## src/rtl/uart_tx_arbiter.sv

```systemverilog
// uart_tx_arbiter
// Shares one memory-mapped UART transmitter between NREQ byte producers.
// A round-robin pointer picks the next requester; the bus sequencer then
// enables the UART once after reset, polls STAT until the transmitter is
// free, writes the byte to TXDT and leaves one settle cycle before the next
// arbitration. All bus outputs and the req_ready pulses are registered.
module uart_tx_arbiter #(
    parameter int          NREQ      = 4,
    parameter logic [31:0] BASE_ADDR = 32'hffff0020,
    parameter logic [31:0] CTRL_INIT = 32'h2,
    parameter int          TIMEOUT   = 4096
) (
    input  logic                      clk,
    input  logic                      rst,
    input  logic [NREQ-1:0]           req_valid,
    input  logic [8*NREQ-1:0]         req_data,
    output logic [NREQ-1:0]           req_ready,
    output logic                      bus_we,
    output logic [31:0]               bus_addr,
    output logic [31:0]               bus_wdata,
    input  logic [31:0]               bus_rdata,
    output logic [$clog2(NREQ)-1:0]   grant_id,
    output logic                      busy,
    output logic                      timeout_err
);

    localparam int ID_W   = $clog2(NREQ);
    localparam int PCNT_W = $clog2(TIMEOUT) + 1;

    localparam logic [31:0] TXDT_ADDR = BASE_ADDR + 32'h4;
    localparam logic [31:0] CTRL_ADDR = BASE_ADDR + 32'h8;
    localparam logic [31:0] STAT_ADDR = BASE_ADDR + 32'hc;

    localparam logic [PCNT_W-1:0] POLL_LAST  = PCNT_W'(TIMEOUT - 1);
    localparam logic [ID_W:0]     NREQ_WIDE  = (ID_W+1)'(NREQ);
    localparam logic [ID_W-1:0]   LAST_ID    = ID_W'(NREQ - 1);

    typedef enum logic [2:0] {
        S_INIT,
        S_IDLE,
        S_POLL,
        S_WRITE,
        S_GAP
    } state_e;

    state_e              state_q, state_d;
    logic                bus_we_q, bus_we_d;
    logic [31:0]         bus_addr_q, bus_addr_d;
    logic [31:0]         bus_wdata_q, bus_wdata_d;
    logic [NREQ-1:0]     req_ready_q, req_ready_d;
    logic [ID_W-1:0]     grant_id_q, grant_id_d;
    logic                busy_q, busy_d;
    logic                timeout_err_q, timeout_err_d;
    logic [ID_W-1:0]     rr_ptr_q, rr_ptr_d;
    logic [PCNT_W-1:0]   poll_cnt_q, poll_cnt_d;
    logic [7:0]          byte_q, byte_d;

    logic [NREQ-1:0]     eligible;
    logic                pick_found;
    logic [ID_W-1:0]     pick_id;
    logic [ID_W:0]       scan_idx;
    logic [ID_W-1:0]     next_ptr;
    logic [NREQ-1:0]     grant_onehot;
    logic                stat_tx_busy;
    logic                unused_rdata;

    // A requester whose req_ready pulse is on the wire this cycle has not yet
    // had the chance to drop req_valid, so it must not be granted again.
    assign eligible = req_valid & ~req_ready_q;

    assign next_ptr     = (grant_id_q == LAST_ID) ? '0 : grant_id_q + 1'b1;
    assign grant_onehot = NREQ'(1) << grant_id_q;

    assign stat_tx_busy = bus_rdata[1];
    assign unused_rdata = ^{bus_rdata[31:2], bus_rdata[0]};

    // Round-robin search: first eligible requester at or after rr_ptr (mod NREQ).
    always_comb begin
        // NOTE: every signal written here gets a default first so no path
        // leaves it unassigned, which would infer a latch.
        pick_found = 1'b0;
        pick_id    = '0;
        scan_idx   = '0;
        // Walk from the farthest offset down so the nearest hit wins.
        for (int k = NREQ - 1; k >= 0; k--) begin
            scan_idx = {1'b0, rr_ptr_q} + (ID_W+1)'(k);
            if (scan_idx >= NREQ_WIDE) begin
                scan_idx = scan_idx - NREQ_WIDE;
            end
            if (eligible[scan_idx[ID_W-1:0]]) begin
                pick_found = 1'b1;
                pick_id    = scan_idx[ID_W-1:0];
            end
        end
    end

    // Next state plus the registered output values for the state being entered.
    always_comb begin
        state_d       = state_q;
        bus_we_d      = 1'b0;
        bus_addr_d    = STAT_ADDR;
        bus_wdata_d   = '0;
        req_ready_d   = '0;
        grant_id_d    = grant_id_q;
        busy_d        = 1'b0;
        timeout_err_d = timeout_err_q;
        rr_ptr_d      = rr_ptr_q;
        poll_cnt_d    = poll_cnt_q;
        byte_d        = byte_q;

        unique case (state_q)
            S_INIT: begin
                // Reset parks here with the bus quiet; the first clock after
                // release presents the CTRL write, the second moves on.
                if (!bus_we_q) begin
                    state_d     = S_INIT;
                    bus_we_d    = 1'b1;
                    bus_addr_d  = CTRL_ADDR;
                    bus_wdata_d = CTRL_INIT;
                end else begin
                    state_d = S_IDLE;
                end
            end

            S_IDLE: begin
                if (pick_found) begin
                    state_d    = S_POLL;
                    grant_id_d = pick_id;
                    byte_d     = req_data[{pick_id, 3'b000} +: 8];
                    poll_cnt_d = '0;
                    busy_d     = 1'b1;
                end
            end

            S_POLL: begin
                if (!stat_tx_busy) begin
                    state_d     = S_WRITE;
                    bus_we_d    = 1'b1;
                    bus_addr_d  = TXDT_ADDR;
                    bus_wdata_d = {24'b0, byte_q};
                    req_ready_d = grant_onehot;
                    rr_ptr_d    = next_ptr;
                    poll_cnt_d  = '0;
                    busy_d      = 1'b1;
                end else if (poll_cnt_q == POLL_LAST) begin
                    // Transmitter never freed up: release the requester and
                    // drop its byte so the others are not blocked forever.
                    state_d       = S_IDLE;
                    timeout_err_d = 1'b1;
                    req_ready_d   = grant_onehot;
                    rr_ptr_d      = next_ptr;
                    poll_cnt_d    = '0;
                end else begin
                    poll_cnt_d = poll_cnt_q + 1'b1;
                    busy_d     = 1'b1;
                end
            end

            S_WRITE: begin
                state_d = S_GAP;
                busy_d  = 1'b1;
            end

            S_GAP: begin
                // One quiet cycle so STAT reflects the byte just written
                // before the next poll reads it.
                state_d = S_IDLE;
            end

            default: begin
                state_d = S_IDLE;
            end
        endcase
    end

    // State and output registers with synchronous active-low reset.
    always_ff @(posedge clk) begin
        // NOTE: sequential state uses non-blocking assignments so every
        // register samples the values from before this clock edge.
        if (!rst) begin
            state_q       <= S_INIT;
            bus_we_q      <= 1'b0;
            bus_addr_q    <= '0;
            bus_wdata_q   <= '0;
            req_ready_q   <= '0;
            grant_id_q    <= '0;
            busy_q        <= 1'b0;
            timeout_err_q <= 1'b0;
            rr_ptr_q      <= '0;
            poll_cnt_q    <= '0;
            byte_q        <= '0;
        end else begin
            state_q       <= state_d;
            bus_we_q      <= bus_we_d;
            bus_addr_q    <= bus_addr_d;
            bus_wdata_q   <= bus_wdata_d;
            req_ready_q   <= req_ready_d;
            grant_id_q    <= grant_id_d;
            busy_q        <= busy_d;
            timeout_err_q <= timeout_err_d;
            rr_ptr_q      <= rr_ptr_d;
            poll_cnt_q    <= poll_cnt_d;
            byte_q        <= byte_d;
        end
    end

    assign bus_we      = bus_we_q;
    assign bus_addr    = bus_addr_q;
    assign bus_wdata   = bus_wdata_q;
    assign req_ready   = req_ready_q;
    assign grant_id    = grant_id_q;
    assign busy        = busy_q;
    assign timeout_err = timeout_err_q;

endmodule
```

## config.mk

```make
export PLATFORM = ihp-sg13g2
export DESIGN_NAME = uart_tx_arbiter
export DESIGN_NICKNAME = d
export VERILOG_FILES = /design/src/rtl/uart_tx_arbiter.sv
export SDC_FILE = /design/constraint.sdc
export NUM_CORES = 1
export LEC_CHECK = 0
export BUFFER_PORTS_ARGS = -buffer_cell sg13g2_buf_2
export CAP_MARGIN = 15
export CORE_UTILIZATION = 46
export CTS_BUF_LIST = sg13g2_buf_8
export DETAILED_ROUTE_END_ITERATION = 6
export GPL_ROUTABILITY_DRIVEN = 0
export PLACE_DENSITY = 0.8
export SYNTH_ARGS = -nofsm -noshare
export SYNTH_HDL_FRONTEND = slang
export SYNTH_SLANG_ARGS = --single-unit
```

## constraint.sdc

```tcl
create_clock -name clk -period 1.95 [get_ports clk]
set_clock_uncertainty 0.05 [all_clocks]
set_input_delay 0.195 -clock clk [delete_from_list [all_inputs] [get_ports clk]]
set_output_delay 0.195 -clock clk [all_outputs]
set_load 0.02 [all_outputs]
```

Word level (Yosys, flattened, before mapping)
Index checks and enable logic that the tools add are counted.
W data, S select, Z words.
Operators by class
  bitwise gates (word level): 2
  shift operators: 2
  add/subtract/negate cells: 9
  reductions and logical operators: 8
  mux-type cells: 47
  eq/ne operators: 8
  $lt $le $gt $ge: 8
Operator list (number)
  $mux W13: 3
  $shiftx A32 B6 Y8: 1
  $pmux W13 S2: 1
  $mux W2: 12
  $pmux W8 S2: 1
  $mux W1: 14
  $add A13 B1 Y13 const B: 1
  $eq A13 B12 Y1 const B: 1
  $lt A2 B3 Y1 const B: 4
  $mux W3: 4
  $mux W4: 3
  $pmux W3 S4: 1
  $reduce_and A2 Y1: 5
  $ge A3 B3 Y1 const B: 3
  $bmux W1 S2: 4
  $mux W8: 1
  $pmux W4 S2: 1
  $sub A2 B1 Y2 const B: 4
  $add A2 B2 Y3 const B: 2
  $eq A3 B2 Y1 const B: 2
  $and A4 B4 Y4: 1
  $not A4 Y4: 1
  $shl A1 B2 Y4 const A: 1
  $add A2 B1 Y3 const B: 1
  12 further kinds: 12
Storage, ports and cells
  word-level logic and storage cells: 95
  bits of input ports: 70
  output and inout bits: 73
  register bits after elaboration: 99

Depth between registers and ports, before layout
Gate-level depths: netlist of the first run.
  depth after elaboration: 11
  mapped depth: 8
  gate-level depth less buffers: 6

Worst setup path after synthesis of the first run
No wires, ideal clock.
  kind: reg-to-reg
  from: register poll_cnt_q[0]
  to: register rr_ptr_q[0]
  path slack: 0.623 ns
  cell stages (with the launch flop): 9
  library setup time: 0.122 ns
  arrival: 1.155 ns
  path buffers: 2
  data required time: 1.778 ns
  clock period less this slack: 1.327 ns
  cell sequence: dfrbpq_1 and3_1 buf_4 nand4_1 buf_4 or4_1 a21oi_2 mux2_1 nor2_1
On the way
  word-level cells in the longest chain between the ends: 3
Ends and longest elaborated chain
  from (decl): line 55  | logic [PCNT_W-1:0] poll_cnt_q, poll_cnt_d;
  from (signal assigned): line 202  | poll_cnt_q <= poll_cnt_d;
  $eq A13 B12 Y1: line 145  | end else if (poll_cnt_q == POLL_LAST) begin
  $ne A2 B1 Y1 (no source line)
  $reduce_and A2 Y1 (no source line)
  to (signal assigned): line 201  | rr_ptr_q <= rr_ptr_d;
  to (decl): line 54  | logic [ID_W-1:0] rr_ptr_q, rr_ptr_d;
Every way passes these cells.
A chain may end at the register's enable or synchronous reset.

Final worst setup path of the first run
  from: register poll_cnt_q[0]
  to: register rr_ptr_q[1]
The elaborated chain is that of the path after synthesis.

==> results.yml, run 1 <==
critical_path:
  crit_type: "register to register"
  reg2reg_depth: 6
  required_ns: 1.95
  end_kind: "register"
  reg2reg_slack_ns: 0.52
  cp-start-kind: "register"
  r2r-start: "poll_cnt_q[0]"
  r2r-end: "rr_ptr_q[1]"
  crit_path_max_fanout: 6
  crit_arrival_ns: 1.42
clock_tree:
  clkTransAtPathRegs_ns: 0.03
  clockBufferDepth: 2
  postCtsHoldBufs: 0
  clock-sinks: 46
  numCtsBuffers: 9
  cts_tree: "done"
  root_buffer: "buf_8"
  htree_levels: 3
  clk_latency_ns: 0.17
  postCtsSetupBuffers: 0
  cts-resized-gates: 0
routing:
  antenna_left: 0
  routed_via_density: 5.08
  num_vias: 2082
  avgRoutedWirePerCell_um: 21.8
  first_iter_violations: 141
  drc: 0
  routed_wl_mm: 8.94
  drt-pass1-iter-count: 4
sta:
  min_period_ns: 1.43
  worst_pin_slew_ns: 0.367
  max_freq_mhz: 702
  drv_fanout: 0
  setup_viol: 0
  fin_ws_ns: 0.525
  rsz0062_at_grt: "no"
  fin_setup_tns_ns: 0
  max-slew-margin-rel: 0.853
  hold_viol: 0
  finalCritPeriodShare: 0.731
  drv_slew: 0
placed_design:
  io_buffers: 74
  dp.cells: 399
  place_ws_ns: 0.439
  hpwlAfterDp_mm: 7.49
synthesis:
  ys.warnings.count: 1
  syn_area_per_cell_um2: 16.0
  synth-seq-cells: 46
  synth_cells: 290
  synth_area_leaders: "dfrbpq_1, buf_1, mux4_1, a21oi_1, nand2_1"
  synth_cell_types: 30
  synth_top_cell_by_area: "dfrbpq_1"
  yosys.area.top_type_share: 0.487
  ys_seq_area_frac: 0.487
  synthesis.area_um2: 4630
floorplan:
  rows: 26
  die_y_um: 135
  initial_core_util: 0.472
  coreArea_um2: 9810
  tapCellCount: 0
  pin_count: 143
  die_w_um: 135
  die-area_um2: 18300
power:
  finalPower_w: 0.00258
  leakage_nw: 281
  powerDensity_nw_per_um2: 449
  irDropWorstVdd_uv: 4150
grt:
  grt_pass1_wl_mm: 13.7
  grt_max_degree: 9
  grt_pass1_vias: 2101
  grt_remaining_overflow: 0
  antenna_found_initial: 0
  grt.total_usage: 0.0663
hold_path:
  hold_end: "bus_addr[30]"
  min_path_type: "primary input to register"
  hold_path.startpoint: "rst"
  whs_path_depth: 1
job:
  cap_viol_max_count: 0
final_layout:
  final_common_cell: "buf_2"
  final_cell_mix: "buf_2, dfrbpq_1, tiehi"
  nFillCells: 535
  layout.nets: 480
  drive_above_1_share: 0.215
  layout-area-overhead-vs-synth_pct: 24.2
  fin_cells: 410
  diodes: 0
status:
  status: "finished, final reports clean"
## cells in the mapped netlist
cell and count:
buf_1 60, tielo 1, nor4_1 7, buf_4 4, xnor2_1 2, o21ai_1 16, a221oi_1 3, a21oi_2 3
tiehi 1, or3_1 1, or4_1 1, nor2b_1 5, nand2b_1 12, nand4_1 3, nand3b_1 2, and3_1 5
inv_1 12, nor2b_2 1, or2_1 1, dfrbpq_1 46, mux4_1 8, nor3_1 6, a21oi_1 26, mux2_1 3
nor2_1 21, nand2_1 22, a21o_1 2, and2_1 12, a22oi_1 3, buf_2 1
## how the worst max path moves through the flow
stage                       start             end  slack [ns]  depth (start not counted)
finish              poll_cnt_q[0]     rr_ptr_q[1]        0.52                          6
global route        poll_cnt_q[0]  poll_cnt_q[11]        0.36                          6
CTS                 poll_cnt_q[0]     rr_ptr_q[1]        0.51                          6
detailed placement   req_valid[0]       byte_q[1]        0.44                          8
global placement     req_valid[0]       byte_q[3]        0.48                          8
floorplan           poll_cnt_q[0]     rr_ptr_q[0]        0.62                          8
## cells by family (layout without fill, tap and decap cells)
logic type / after synthesis / in the layout / share of synthesized area
AOI/OAI and AO/OA: 53 / 53 / 0.114
xor gates and xnor gates: 2 / 2 / 0.00627
buffers and inverters: 77 / 116 / 0.123
DFF: 46 / 46 / 0.487
muxes: 11 / 11 / 0.0776
other: 2 / 83 / 0.00314
and+or+nand+nor: 99 / 99 / 0.189
## layer usage
| metal | wire [µm] | global-route usage | part of all wire |
|---|---|---|---|
| Metal3 | 3740 | 0.0958 | 0.42 |
| Metal2 | 4940 | 0.178 | 0.55 |
| Metal5 | 0 | 0 | 0 |
| Metal4 | 260 | 0.00129 | 0.029 |
## registers in the layout (all words and copies together), names as in the netlist
name,flops
bus_addr,3
bus_wdata,8
bus_we,1
busy,1
byte_q,8
grant_id,2
poll_cnt_q,13
req_ready,4
rr_ptr_q,2
state_q,3
timeout_err,1
## worst max-delay path, stage by stage (launching register included)
cell and delay (ns):
dfrbpq_1 0.21, and3_1 0.19, nand4_1 0.21, or4_1 0.28
a21oi_2 0.12, mux2_1 0.19, nor2_1 0.05
## cell type report
class / instances / area (µm²) / area share
clock buffers: 9 / 212 / 0.0369
clock inverters: 2 / 10.9 / 0.00189
inverters: 12 / 65.3 / 0.0114
multi-input cells: 165 / 1790 / 0.312
flip-flops and latches: 46 / 2250 / 0.392
tie cells: 83 / 602 / 0.105
repair buffers: 93 / 811 / 0.141
## report_power, final
group          internal [W]  switching [W]  total, W
combinational      0.000234       0.000314  0.000548
sequential          0.00142      0.0000420   0.00146
clock              0.000342       0.000228  0.000570
total               0.00200       0.000584   0.00258
## through the flow
step	hold slack [ns]	util	instance area, µm²
after floorplan	0.177	-	5210
after global placement	0.209	0.563	5520
after detailed placement	0.210	0.563	5520
after CTS	0.132	0.586	5750
after global routing	0.135	0.586	5750
final	0.136	0.586	5750
No activity file was read; power rests on OpenSTA's default activity.
==> inputs of run 2 (changes only) <==
Settings changed: CORE_UTILIZATION 46 to 44.
Clock period 1.95 ns to 1.3 ns, I/O delays scaled along.
==> results.yml, run 2 (synthesis results as in run 1) <==
status:
  status: "finished, final reports clean"
critical_path:
  reg2reg_depth: 6
  r2r-end: "rr_ptr_q[1]"
  end_kind: "register"
  slowest_stage: "or4_1"
  crit_type: "register to register"
  reg2reg_slack_ns: 0.07
  max_stage_delay_ns: 0.27
  cp-start-kind: "register"
  cp_cell_sequence: "and3_1 -> nand4_1 -> or4_1 -> a21oi_2 -> mux2_1 -> nor2_1"
  crit_arrival_ns: 1.24
  r2r-start: "poll_cnt_q[5]"
  crit_path_max_fanout: 3
  required_ns: 1.30
power:
  powerDensity_nw_per_um2: 662
  leakage_nw: 283
  finalPower_w: 0.00396
  irDropWorstVdd_uv: 7500
routing:
  metal3WireLength_mm: 3.49
  first_iter_violations: 155
  routed_via_density: 5.11
  routed_wl_mm: 9.58
  wl_metal2_mm: 5.82
  wl_metal4_um: 272
  num_vias: 2175
  drt-pass1-iter-count: 4
  avgRoutedWirePerCell_um: 22.5
  drc: 0
  antenna_left: 0
  dr.max_layer_used: "Metal4"
hold_path:
  min_path_type: "primary input to register"
  hold_path.startpoint: "rst"
  whs_path_depth: 1
  hold_end: "bus_addr[30]"
floorplan:
  die_w_um: 138
  initial_core_util: 0.460
  tapCellCount: 0
  die_y_um: 138
  coreArea_um2: 10000
  rows: 26
  pin_count: 143
  die-area_um2: 18900
clock_tree:
  clk_latency_ns: 0.17
  cts_tree: "done"
  htree_levels: 3
  numCtsBuffers: 9
  clock-sinks: 46
  clkTransAtPathRegs_ns: 0.03
  root_buffer: "buf_8"
  clockBufferDepth: 2
final_layout:
  fin_cells: 426
  largest_reg_flops: 13
  diodes: 0
  top_register: "poll_cnt_q"
  final_cell_mix: "buf_2, tiehi, dfrbpq_1"
  final_common_cell: "buf_2"
  drive_above_1_share: 0.254
  layout.nets: 496
  layout-area-overhead-vs-synth_pct: 29.3
  final_cell_area_um2: 5980
grt:
  grt_pass1_wl_mm: 14.8
  antenna_found_initial: 0
  grt.total_usage: 0.0695
  grt_remaining_overflow: 0
  grt_max_degree: 9
  grt_pass1_vias: 2183
placed_design:
  dp.cells: 409
  hpwlAfterDp_mm: 7.87
  io_buffers: 74
  place_ws_ns: -0.0146
  place_area_um2: 5660
sta:
  setup_viol: 0
  max-slew-margin-rel: 0.891
  max_freq_mhz: 811
  rsz0062_at_grt: "yes"
  fin_ws_ns: 0.0663
  drv_slew: 0
  drv_fanout: 0
  worst_pin_slew_ns: 0.274
  min_period_ns: 1.23
  finalCritPeriodShare: 0.949
  hold_viol: 0
job:
  cap_viol_max_count: 0
run 2: per-layer routing:
metal / GRT usage / vias up
Metal1: - / 1165
Metal2: 0.200 / 953
Metal3: 0.0915 / 57
Metal4: 0.000488 / 0
Metal5: 0 / -
run 2: how the worst max path moves through the flow:
stage / start / to / cells past startpoint
2_1_floorplan: poll_cnt_q[0] / rr_ptr_q[0] / 8
3_3_place_gp: req_valid[0] / byte_q[3] / 8
3_5_place_dp: req_valid[0] / byte_q[3] / 8
4_1_cts: req_ready[3] / byte_q[3] / 7
5_1_grt: poll_cnt_q[3] / rr_ptr_q[0] / 6
6_report: poll_cnt_q[5] / rr_ptr_q[1] / 6
run 2: repair_timing:
item,in CTS,in global routing
setup buffers,0,6
gates resized for setup,0,13
hold buffers,0,0
setup endpoints to repair,0,25
endpoints found under the hold margin,0,0
run 2: final cells by class:
class                      count  area, µm²
fill                         554       4070
sequential                    46       2260
multi-input combinational    165       1830
timing repair buffer         109       1000
tie                           83        602
clock buffer                   9        212
inverter                      12       65.3
clock inverter                 2       10.9
run 2: worst max-delay path: cells and delay by family (launching register included):
kind,cells,cell delay [ns]
muxes,1,0.18
AOI/OAI and AO/OA,1,0.11
and+or+nand+nor,4,0.59
DFF,1,0.19
run 2: stage by stage:
stage	TNS [ns]	util	hold slack, ns
floorplan	0	-	0.112
global placement	0	0.563	0.210
detailed placement	-0.0314	0.563	0.214
CTS	0	0.585	0.0566
global route	-0.142	0.595	0.0591
finish	0	0.595	0.0630
run 2: power by group:
group / switching [W] / internal, W
Clock: 0.000347 / 0.000513
Sequential: 0.0000638 / 0.00213
Combinational: 0.000489 / 0.000414
==> inputs of run 3 (changes only) <==
Settings changed: CORE_UTILIZATION 44 to 43, CTS_BUF_LIST sg13g2_buf_8 to unset, PLACE_DENSITY 0.8 to 0.87.
==> results.yml, run 3 (synthesis results as in run 1) <==
clock_tree:
  clk_latency_ns: 0.23
  htree_levels: 3
  clockBufferDepth: 2
  cts_tree: "done"
  numCtsBuffers: 9
  clock-sinks: 46
  root_buffer: "buf_4"
  clkTransAtPathRegs_ns: 0.05
floorplan:
  die_y_um: 139
  coreArea_um2: 10500
  pin_count: 143
  die-area_um2: 19200
  rows: 27
  tapCellCount: 0
  die_w_um: 139
  initial_core_util: 0.439
critical_path:
  required_ns: 1.36
  end_kind: "register"
  reg2reg_depth: 7
  r2r-end: "byte_q[7]"
  crit_path_max_fanout: 3
  reg2reg_slack_ns: 0.01
  max_stage_delay_ns: 0.22
  crit_type: "register to register"
  cp_cell_sequence: "nand2b_2 -> a221oi_1 -> o21ai_1 -> buf_2 -> mux4_1 -> nand2b_1 -> a21oi_1"
  r2r-start: "req_ready[1]"
  crit_arrival_ns: 1.34
  slowest_stage: "mux4_1"
  cp-start-kind: "register"
routing:
  num_vias: 2236
  wl_metal2_mm: 6.22
  routed_via_density: 5.15
  avgRoutedWirePerCell_um: 22.8
  metal3WireLength_mm: 3.41
  antenna_left: 0
  drc: 0
  drt-pass1-iter-count: 4
  first_iter_violations: 153
  wl_metal4_um: 260
  routed_wl_mm: 9.89
placed_design:
  place_ws_ns: -0.0520
  io_buffers: 74
  hpwlAfterDp_mm: 7.96
sta:
  fin_ws_ns: 0.0131
  hold_viol: 0
  drv_fanout: 0
  fin_setup_tns_ns: 0
  max-slew-margin-rel: 0.913
  max_freq_mhz: 777
  setup_viol: 0
  drv_slew: 0
  finalCritPeriodShare: 0.990
  rsz0062_at_grt: "yes"
  worst_pin_slew_ns: 0.218
  fin_hold_ws_ns: 0.139
  min_period_ns: 1.29
final_layout:
  layout-area-overhead-vs-synth_pct: 29.2
  nFillCells: 594
  final_common_cell: "buf_2"
  largest_reg_flops: 13
  regArea_um2: 2260
  final_cell_mix: "buf_2, tiehi, dfrbpq_1"
  final_util: 0.568
  layout.nets: 504
  top_register: "poll_cnt_q"
  drive_above_1_share: 0.270
  multiInputGateArea_um2: 1880
  diodes: 0
grt:
  grt_pass1_vias: 2185
  grt_remaining_overflow: 0
  antenna_found_initial: 0
  grt_max_degree: 9
  grt_pass1_wl_mm: 14.6
  grt.total_usage: 0.0679
job:
  cap_viol_max_count: 0
power:
  irDropWorstVdd_uv: 10900
  powerDensity_nw_per_um2: 614
  leakage_nw: 310
hold_path:
  min_path_type: "primary input to register"
  hold_path.startpoint: "bus_rdata[1]"
  hold_end: "bus_we"
  whs_path_depth: 3
status:
  status: "finished, final reports clean"
[run 3: cell types whose count changed in the layout (fill, tap and decap cells not counted), sizes merged]
cell and delta:
dlygate4sd3 +1, buf +7
[run 3: cell type report]
type	count	share of cell area
multi-input cells	165	0.314
clock buffers	9	0.0219
repair buffers	117	0.172
flip-flops and latches	46	0.378
inverters	12	0.0109
clock inverters	2	0.00182
tie cells	83	0.101
[run 3: metal layers]
metal   share of wire  track usage  vias up
Metal2           0.63        0.205      986
Metal4          0.026            0        0
Metal5              0            0        -
Metal1              -            -     1182
Metal3           0.35       0.0833       68
[run 3: worst max path at each step]
stage,startpoint,endpoint
4_1_cts,req_ready[3],byte_q[5]
2_1_floorplan,poll_cnt_q[0],rr_ptr_q[0]
3_3_place_gp,req_valid[0],byte_q[7]
3_5_place_dp,req_valid[0],byte_q[2]
6_report,req_ready[1],byte_q[7]
5_1_grt,req_ready[0],byte_q[7]
[run 3: worst max-delay path: cells and delay by family, from the launching register on]
family | cells | cell delay [ns]
buffers and inverters | 1 | 0.14
muxes | 1 | 0.22
and+or+nand+nor | 2 | 0.18
AOI/OAI and AO/OA | 3 | 0.39
DFF | 1 | 0.19
[run 3: power breakdown]
part | switching, W | internal, W | total (W)
sequential | 0.0000660 | 0.00213 | 0.00219
clock | 0.000299 | 0.000259 | 0.000557
combinational | 0.000519 | 0.000403 | 0.000922
total | 0.000884 | 0.00279 | 0.00367
[run 3: timing repair]
action                                 CTS  global route
hold buffers                             0             1
gates cloned                             0             0
setup buffers                            2            11
pin swaps                                1            14
endpoints found under the hold margin    0             1
resized for setup                        2            24
setup endpoints to repair                7            33
[run 3: per-stage QoR]
stage / instances / total power, W / area (µm²)
3_5_place_dp: 409 / 0.00307 / 5610
6_report: 434 / 0.00367 / 5980
3_3_place_gp: 409 / 0.00303 / 5610
4_1_cts: 422 / 0.00363 / 5770
5_1_grt: 434 / 0.00384 / 5980
2_1_floorplan: 371 / 0.00282 / 5210
